## src/rtl/multicycle_control_pkg.sv

```systemverilog
// Shared types and encodings for the multicycle RV32I control unit.
// Imported by the control top, its immediate generator and the memory interface users.
package multicycle_pkg;

    typedef enum logic [2:0] {
        ST_IDLE   = 3'd0,
        ST_FETCH  = 3'd1,
        ST_DECODE = 3'd2,
        ST_EXEC   = 3'd3,
        ST_MEM    = 3'd4,
        ST_WB     = 3'd5,
        ST_TRAP   = 3'd6
    } state_t;

    localparam logic [6:0] OP_LOAD   = 7'b0000011;
    localparam logic [6:0] OP_STORE  = 7'b0100011;
    localparam logic [6:0] OP_BRANCH = 7'b1100011;
    localparam logic [6:0] OP_IMM    = 7'b0010011;
    localparam logic [6:0] OP_REG    = 7'b0110011;
    localparam logic [6:0] OP_JAL    = 7'b1101111;
    localparam logic [6:0] OP_JALR   = 7'b1100111;

    localparam logic [2:0] F3_BEQ  = 3'b000;
    localparam logic [2:0] F3_BNE  = 3'b001;
    localparam logic [2:0] F3_BLT  = 3'b100;
    localparam logic [2:0] F3_BGE  = 3'b101;
    localparam logic [2:0] F3_BLTU = 3'b110;
    localparam logic [2:0] F3_BGEU = 3'b111;

    localparam logic [1:0] PC_SRC_PC4 = 2'd0;
    localparam logic [1:0] PC_SRC_BR  = 2'd1;
    localparam logic [1:0] PC_SRC_ALU = 2'd2;

    localparam logic [1:0] SRC_A_RS1   = 2'd0;
    localparam logic [1:0] SRC_A_OLDPC = 2'd1;
    localparam logic [1:0] SRC_A_PC    = 2'd2;

    localparam logic [1:0] SRC_B_RS2  = 2'd0;
    localparam logic [1:0] SRC_B_IMM  = 2'd1;
    localparam logic [1:0] SRC_B_FOUR = 2'd2;

    localparam logic [1:0] ALUOP_ADD   = 2'b00;
    localparam logic [1:0] ALUOP_CMP   = 2'b01;
    localparam logic [1:0] ALUOP_RTYPE = 2'b10;
    localparam logic [1:0] ALUOP_ITYPE = 2'b11;

    localparam logic [1:0] WB_ALU = 2'd0;
    localparam logic [1:0] WB_MEM = 2'd1;
    localparam logic [1:0] WB_PC4 = 2'd2;

    // The extended branch compares are only legal when the core builds them.
    function automatic logic br_f3_ok(input logic [2:0] f3, input logic ext);
        logic ok;
        ok = 1'b0;
        case (f3)
            F3_BEQ, F3_BNE, F3_BLT:   ok = 1'b1;
            F3_BGE, F3_BLTU, F3_BGEU: ok = ext;
            default:                  ok = 1'b0;
        endcase
        return ok;
    endfunction

endpackage

```

## src/rtl/multicycle_control_if.sv

```systemverilog
// Shared instruction/data memory handshake.
// The control unit is the master; the memory answers with mem_ready.
interface multicycle_control_if;
    logic mem_req;
    logic mem_we;
    logic addr_sel;
    logic mem_ready;

    modport master (
        output mem_req,
        output mem_we,
        output addr_sel,
        input  mem_ready
    );

    modport slave (
        input  mem_req,
        input  mem_we,
        input  addr_sel,
        output mem_ready
    );
endinterface

```

## src/rtl/multicycle_control_imm_gen.sv

```systemverilog
// Combinational immediate extractor for I/S/B/J formats.
// R-type and unknown opcodes yield zero.
module imm_gen
    import multicycle_pkg::*;
#(
    parameter int XLEN = 32
) (
    input  logic [31:0]     inst,
    output logic [XLEN-1:0] imm
);

    // Select and sign-extend the immediate field for the opcode format.
    always_comb begin
        imm = '0;
        unique case (inst[6:0])
            OP_LOAD, OP_IMM, OP_JALR:
                imm = {{(XLEN-12){inst[31]}}, inst[31:20]};
            OP_STORE:
                imm = {{(XLEN-12){inst[31]}}, inst[31:25], inst[11:7]};
            OP_BRANCH:
                imm = {{(XLEN-13){inst[31]}}, inst[31], inst[7],
                       inst[30:25], inst[11:8], 1'b0};
            OP_JAL:
                imm = {{(XLEN-21){inst[31]}}, inst[31], inst[19:12],
                       inst[20], inst[30:21], 1'b0};
            default:
                imm = '0;
        endcase
    end

endmodule

```

## src/rtl/multicycle_control.sv

```systemverilog
// Multicycle RV32I control FSM: FETCH/DECODE/EXEC/MEM/WB sequencing,
// datapath strobes, sticky illegal and memory-timeout traps.
module multicycle_control
    import multicycle_pkg::*;
#(
    parameter int XLEN       = 32,
    parameter int TIMEOUT    = 255,
    parameter int BRANCH_EXT = 1
) (
    input  logic                  clk,
    input  logic                  rst_n,
    multicycle_control_if.master  mem,
    input  logic [31:0]           inst,
    input  logic                  alu_zero,
    input  logic                  alu_lt,
    input  logic                  alu_ltu,
    output logic                  ir_write,
    output logic                  pc_write,
    output logic [1:0]            pc_src,
    output logic [1:0]            alu_src_a,
    output logic [1:0]            alu_src_b,
    output logic [1:0]            aluop,
    output logic                  reg_write,
    output logic [1:0]            wb_sel,
    output logic [XLEN-1:0]       imm,
    output logic                  illegal,
    output logic                  bus_error,
    output logic [2:0]            state_o
);

    localparam int CW = (TIMEOUT < 1) ? 1 : $clog2(TIMEOUT + 1);

    state_t          state_q, state_d;
    logic [CW-1:0]   cnt_q, cnt_d;
    logic [XLEN-1:0] imm_q, imm_d;
    logic            illegal_q, illegal_d;
    logic            bus_error_q, bus_error_d;
    logic [XLEN-1:0] imm_raw;

    logic [2:0] funct3;
    logic is_load, is_store, is_branch, is_imm;
    logic is_reg, is_jal, is_jalr;
    logic legal, taken, timed_out, mem_phase;

    imm_gen #(.XLEN(XLEN)) u_imm_gen (
        .inst (inst),
        .imm  (imm_raw)
    );

    assign funct3    = inst[14:12];
    assign is_load   = (inst[6:0] == OP_LOAD);
    assign is_store  = (inst[6:0] == OP_STORE);
    assign is_branch = (inst[6:0] == OP_BRANCH);
    assign is_imm    = (inst[6:0] == OP_IMM);
    assign is_reg    = (inst[6:0] == OP_REG);
    assign is_jal    = (inst[6:0] == OP_JAL);
    assign is_jalr   = (inst[6:0] == OP_JALR);

    assign legal = is_load | is_store | is_imm | is_reg | is_jal | is_jalr
                 | (is_branch & br_f3_ok(funct3, BRANCH_EXT != 0));

    assign mem_phase = (state_q == ST_FETCH) || (state_q == ST_MEM);
    assign timed_out = mem_phase && !mem.mem_ready
                    && (cnt_q == CW'(TIMEOUT));

    // Branch outcome from the ALU flags selected by funct3.
    always_comb begin
        taken = 1'b0;
        case (funct3)
            F3_BEQ:  taken = alu_zero;
            F3_BNE:  taken = !alu_zero;
            F3_BLT:  taken = alu_lt;
            F3_BGE:  taken = !alu_lt;
            F3_BLTU: taken = alu_ltu;
            F3_BGEU: taken = !alu_ltu;
            default: taken = 1'b0;
        endcase
    end

    // Next-state, immediate capture, trap flags and wait counter.
    always_comb begin
        state_d     = state_q;
        imm_d       = imm_q;
        illegal_d   = illegal_q;
        bus_error_d = bus_error_q;
        unique case (state_q)
            ST_IDLE: state_d = ST_FETCH;
            ST_FETCH: begin
                if (mem.mem_ready) begin
                    state_d = ST_DECODE;
                end else if (timed_out) begin
                    bus_error_d = 1'b1;
                    state_d     = ST_TRAP;
                end
            end
            ST_DECODE: begin
                imm_d = imm_raw;
                if (legal) begin
                    state_d = ST_EXEC;
                end else begin
                    illegal_d = 1'b1;
                    state_d   = ST_TRAP;
                end
            end
            ST_EXEC: begin
                if (is_load || is_store) state_d = ST_MEM;
                else if (is_branch)      state_d = ST_FETCH;
                else                     state_d = ST_WB;
            end
            ST_MEM: begin
                if (mem.mem_ready) begin
                    state_d = is_store ? ST_FETCH : ST_WB;
                end else if (timed_out) begin
                    bus_error_d = 1'b1;
                    state_d     = ST_TRAP;
                end
            end
            ST_WB:   state_d = ST_FETCH;
            ST_TRAP: state_d = ST_TRAP;
            default: state_d = ST_TRAP;
        endcase
        cnt_d = cnt_q;
        if (state_d != state_q) begin
            cnt_d = '0;
        end else if (mem_phase && !mem.mem_ready) begin
            cnt_d = cnt_q + CW'(1);
        end
    end

    // Per-state datapath strobes; everything idles low by default.
    always_comb begin
        mem.mem_req  = 1'b0;
        mem.mem_we   = 1'b0;
        mem.addr_sel = 1'b0;
        ir_write     = 1'b0;
        pc_write     = 1'b0;
        pc_src       = PC_SRC_PC4;
        alu_src_a    = SRC_A_RS1;
        alu_src_b    = SRC_B_RS2;
        aluop        = ALUOP_ADD;
        reg_write    = 1'b0;
        wb_sel       = WB_ALU;
        unique case (state_q)
            ST_FETCH: begin
                mem.mem_req = 1'b1;
                alu_src_a   = SRC_A_PC;
                alu_src_b   = SRC_B_FOUR;
                if (mem.mem_ready) begin
                    ir_write = 1'b1;
                    pc_write = 1'b1;
                end
            end
            ST_EXEC: begin
                if (is_reg) begin
                    aluop = ALUOP_RTYPE;
                end else if (is_imm) begin
                    aluop     = ALUOP_ITYPE;
                    alu_src_b = SRC_B_IMM;
                end else if (is_load || is_store) begin
                    alu_src_b = SRC_B_IMM;
                end else if (is_branch) begin
                    aluop    = ALUOP_CMP;
                    pc_write = taken;
                    pc_src   = PC_SRC_BR;
                end else if (is_jal) begin
                    pc_write = 1'b1;
                    pc_src   = PC_SRC_BR;
                end else if (is_jalr) begin
                    alu_src_b = SRC_B_IMM;
                    pc_write  = 1'b1;
                    pc_src    = PC_SRC_ALU;
                end
            end
            ST_MEM: begin
                mem.mem_req  = 1'b1;
                mem.addr_sel = 1'b1;
                mem.mem_we   = is_store;
            end
            ST_WB: begin
                reg_write = 1'b1;
                if (is_load)               wb_sel = WB_MEM;
                else if (is_jal || is_jalr) wb_sel = WB_PC4;
            end
            default: ;
        endcase
    end

    // Architectural control state.
    always_ff @(posedge clk or negedge rst_n) begin
        if (!rst_n) begin
            state_q     <= ST_IDLE;
            cnt_q       <= '0;
            imm_q       <= '0;
            illegal_q   <= 1'b0;
            bus_error_q <= 1'b0;
        end else begin
            state_q     <= state_d;
            cnt_q       <= cnt_d;
            imm_q       <= imm_d;
            illegal_q   <= illegal_d;
            bus_error_q <= bus_error_d;
        end
    end

    assign imm       = imm_q;
    assign illegal   = illegal_q;
    assign bus_error = bus_error_q;
    assign state_o   = state_q;

endmodule
```

## src/flat_wrapper.sv

```systemverilog
// flat-port wrapper written by rule: the top's interface ports become plain ports
module multicycle_control_flat import multicycle_pkg::*;
#(
    parameter int XLEN       = 32,
    parameter int TIMEOUT    = 255,
    parameter int BRANCH_EXT = 1
)
  (clk, rst_n, inst, alu_zero, alu_lt, alu_ltu, ir_write, pc_write, pc_src, alu_src_a, alu_src_b, aluop, reg_write, wb_sel, imm, illegal, bus_error, state_o, mem_mem_req, mem_mem_we, mem_addr_sel, mem_mem_ready);
  multicycle_control_if mem_i ();
  input  logic clk;
  input  logic rst_n;
  input  logic [31:0] inst;
  input  logic alu_zero;
  input  logic alu_lt;
  input  logic alu_ltu;
  output logic ir_write;
  output logic pc_write;
  output logic [1:0] pc_src;
  output logic [1:0] alu_src_a;
  output logic [1:0] alu_src_b;
  output logic [1:0] aluop;
  output logic reg_write;
  output logic [1:0] wb_sel;
  output logic [XLEN-1:0] imm;
  output logic illegal;
  output logic bus_error;
  output logic [2:0] state_o;
  output wire logic [$bits(mem_i.mem_req)-1:0] mem_mem_req;
  output wire logic [$bits(mem_i.mem_we)-1:0] mem_mem_we;
  output wire logic [$bits(mem_i.addr_sel)-1:0] mem_addr_sel;
  input wire logic [$bits(mem_i.mem_ready)-1:0] mem_mem_ready;
  assign mem_mem_req = mem_i.mem_req;
  assign mem_mem_we = mem_i.mem_we;
  assign mem_addr_sel = mem_i.addr_sel;
  assign mem_i.mem_ready = mem_mem_ready;
  multicycle_control #(.XLEN(XLEN), .TIMEOUT(TIMEOUT), .BRANCH_EXT(BRANCH_EXT)) u_core (.clk(clk), .rst_n(rst_n), .mem(mem_i), .inst(inst), .alu_zero(alu_zero), .alu_lt(alu_lt), .alu_ltu(alu_ltu), .ir_write(ir_write), .pc_write(pc_write), .pc_src(pc_src), .alu_src_a(alu_src_a), .alu_src_b(alu_src_b), .aluop(aluop), .reg_write(reg_write), .wb_sel(wb_sel), .imm(imm), .illegal(illegal), .bus_error(bus_error), .state_o(state_o));
endmodule
```

## config.mk

```make
export PLATFORM = ihp-sg13g2
export DESIGN_NAME = multicycle_control_flat
export DESIGN_NICKNAME = d
export VERILOG_FILES = /design/src/rtl/multicycle_control_pkg.sv /design/src/rtl/multicycle_control_if.sv /design/src/rtl/multicycle_control_imm_gen.sv /design/src/rtl/multicycle_control.sv /design/src/flat_wrapper.sv
export SDC_FILE = /design/constraint.sdc
export NUM_CORES = 1
export LEC_CHECK = 0
export BUFFER_PORTS_ARGS = -buffer_cell sg13g2_buf_2
export CORE_MARGIN = 20
export CORE_UTILIZATION = 45
export CTS_BUF_LIST = sg13g2_buf_16
export CTS_CLUSTER_DIAMETER = 100
export CTS_CLUSTER_SIZE = 7
export DETAILED_ROUTE_END_ITERATION = 10
export HOLD_SLACK_MARGIN = 0.08
export PLACE_DENSITY_LB_ADDON = 0.12
export SLEW_MARGIN = 10
export SYNTH_ARGS = -nofsm -noshare
export SYNTH_HDL_FRONTEND = slang
export SYNTH_SLANG_ARGS = --single-unit
```

## constraint.sdc

```tcl
create_clock -name clk -period 1.1 [get_ports clk]
set_input_delay 0.055 -clock clk [delete_from_list [all_inputs] [get_ports clk]]
set_output_delay 0.055 -clock clk [all_outputs]
set_load 0.1 [all_outputs]
```

==> qor.yml <==
clock_tree:
  clk_latency_ns: 0.16
  cts-htree-levels: 3
  cts.path.max_buffers: 2
  cts.clk_slew.worst_paths_ns: 0.02
  clock_tree.root_cell: "buf_16"
  cts_buffers: 9
  cts_tree: "done"
  numClockSinks: 34
status:
  status: "finished with violations"
  violations: "negative setup slack"
critical_path:
  end_kind: "flop"
  setup.worst_path.class: "reg -> reg"
  reg2reg_from: "u_core.state_o[2]$_DFF_PN0_"
  critPathLaunchType: "flop"
  cp.required_ns: 1.12
  setup.worst_path.start: "u_core.state_o[2]$_DFF_PN0_"
  cp_slowest_stage_delay_ns: 0.30
  cp_slowest_cell: "or4_2"
  cp_common_cell: "a221oi_1"
  cp.arrival_ns: 1.32
  crit_fanout: 6
  critical_path.cell_chain: "nand3b_1, and3_1, a221oi_1, buf_1, or4_2, buf_2, a221oi_1"
floorplan:
  die_w_um: 133
  num_rows: 23
  n_tap_cell: 0
  die_area_um2: 17600
  ios: 91
  core_area_um2: 8010
  initial_core_util: 0.482
  die_y_um: 133
yosys:
  ys_dominant_reg_cell: "dfrbpq_1"
  ys_top_cells_by_count: "dfrbpq_1, nand2_1, nor2_1"
  synth-xor-area-share: 0.0376
  yosysTopAreaCell: "dfrbpq_1"
  synth_comb_area_leader: "simple AND/OR/NAND/NOR gates"
  syn_inst: 258
  syn-num-nets: 296
  postSynthAreaPerCell_um2: 15.0
  synth_top_cell_area_share: 0.431
  ys_ff_latch: 34
  ys_types: 32
  synthSimpleGateAreaFrac: 0.301
  post_synth_main_area_contributors: "dfrbpq_1, nand2_1, a221oi_1, nor2_1, a22oi_1"
  yosys_warnings: 1
  synth_mux_area_frac: 0.00470
  syn_area_um2: 3860
  synth_compound_area_frac: 0.137
  seq_area_frac_synth: 0.431
  synth_most_common_cell: "dfrbpq_1"
power:
  max-vdd-ir-drop_v: 0.00642
  cellLeakagePower_nw: 162
  power.density_nw_per_um2: 532
sta:
  max_freq_ghz: 0.770
  max-slew-margin-rel: 0.908
  clock_skew_ns: 0.00293
  slew_violations: 0
  tightest_slew_ns: 0.231
  fin_crit_ns: 1.30
  post-route-period-util: 1.18
  rsz0062_at_grt: "yes"
  finalHoldViolCount: 0
  setup_violations: 29
  whs_ns: 0.102
  fin_ws_ns: -0.198
  drv_fanout: 0
route:
  routedWlPerCell_um: 25.2
  drt-initial-drc-count: 240
  vias: 2580
  ant_nets: 0
  drc: 0
  wirelength_um: 11600
  dr.pass1.iters: 4
  viasPerCell: 5.63
final_layout:
  multiInputGateArea_um2: 2040
  nets: 491
  area_growth_pct: 71.3
  n_antenna_cell: 0
  num-fill-cells: 291
  final_cell_area_um2: 6620
  final_layout_size_suffix_gt1_frac: 0.380
  regArea_um2: 1680
placement:
  io_buffers: 89
  place_area_um2: 5440
  dp_hpwl_um: 8450
  gp_congestion: 0.591
grt:
  grt_pass1_wl_um: 16600
  grt_pass1_vias: 2571
  antenna_found_initial: 0
  grtUsageTotal: 0.0851
  grt_max_degree: 9
  overflow: 0
run:
  cap_violations: 0
min_path:
  holdCritStartpoint: "inst[15]"
  hp-class: "in -> reg"
==> flip-flops by register name (all words and copies together) (netlist names) <==
register          count
u_core.imm           21
u_core.illegal        1
u_core.state_o        3
u_core.bus_error      1
u_core.cnt_q          8
==> critical path, delay by kind of cell, from the launching register on <==
family	cells	cell delay, ns
and+or+nand+nor	3	0.51
DFF	1	0.20
AOI/OAI and AO/OA	2	0.23
buffers and inverters	2	0.22
==> stage by stage <==
| step | total power [mW] | setup WS [ns] | setup TNS (ns) | utilization | std cells |
|---|---|---|---|---|---|
| after CTS | 3.53 | -0.122 | -0.691 | 0.770 | 428 |
| after detailed placement | 1.85 | -0.157 | -2.32 | 0.679 | 398 |
| after global placement | 1.84 | -0.0922 | -1.79 | 0.679 | 398 |
| after global routing | 3.60 | -0.288 | -4.34 | 0.826 | 458 |
| final | 3.52 | -0.198 | -2.31 | 0.826 | 458 |
| after floorplan | 1.74 | -0.424 | -7.14 | - | 258 |
==> layout make-up <==
class / instances / area share
flip-flops and latches: 34 / 0.253
clock buffers: 9 / 0.0617
repair buffers: 210 / 0.358
clock inverters: 7 / 0.00576
multi-input cells: 185 / 0.308
inverters: 12 / 0.0121
tie cells: 1 / 0.00110
==> path summary, 6_finish.rpt <==
path	to	slack, ns	cells after the start
min in group asynchronous	u_core.imm[17]$_DFFE_PN0P_	0.13	1
worst min-delay path	u_core.imm[15]$_DFFE_PN0P_	0.10	3
max in group asynchronous	u_core.illegal$_DFFE_PN0P_	0.67	2
worst max register to register	u_core.cnt_q[6]$_DFFE_PN0P_	-0.20	7
worst max-delay path	u_core.cnt_q[6]$_DFFE_PN0P_	-0.20	7
worst min register to register	u_core.imm[1]$_DFFE_PN0P_	0.28	2
==> logic make-up after synthesis <==
kind of cell | count (synthesis)
AOI/OAI and AO/OA | 48
xor gates and xnor gates | 10
buffers and inverters | 38
DFF | 34
muxes | 1
other | 1
and+or+nand+nor | 126
==> power breakdown <==
| part | internal, mW | switching, mW | total (mW) |
|---|---|---|---|
| sequential | 1.63 | 0.00535 | 1.64 |
| clock | 1.20 | 0.449 | 1.65 |
| combinational | 0.0913 | 0.138 | 0.229 |
| total | 2.93 | 0.592 | 3.52 |
==> repair_timing <==
action,in CTS,in global routing
endpoints found under the setup margin,31,36
pin swaps,7,29
hold buffers,8,0
hold endpoints to repair,9,0
gates resized for setup,13,44
setup buffers,7,31
==> placed cells by master (no fill, tap or decap), types with 4 or more instances in the layout <==
master / netlist / final
buf_2: 1 / 90
buf_1: 18 / 86
dfrbpq_1: 34 / 28
nand2_1: 30 / 26
buf_16: 1 / 20
inv_1: 12 / 17
nor2_1: 22 / 16
o21ai_1: 15 / 15
a22oi_1: 14 / 14
nor3_2: 2 / 11
a221oi_1: 11 / 11
nand3b_1: 9 / 9
buf_8: 0 / 9
and2_1: 10 / 8
dlygate4sd3_1: 0 / 8
nor2_2: 0 / 6
nand4_1: 6 / 6
xor2_1: 6 / 6
buf_4: 6 / 6
dfrbpq_2: 0 / 6
or2_1: 5 / 5
nor4_2: 1 / 5
nand3_1: 5 / 5
nand2b_1: 5 / 4
nand2_2: 0 / 4
xnor2_1: 4 / 4
==> layer usage <==
layer,GRT usage,vias up,wire length [um]
Metal2,0.211,1196,6120
Metal1,-,1311,-
Metal5,0,-,0
Metal3,0.137,73,5080
Metal4,0.00107,0,362
(Power assumes the default switching activity.)
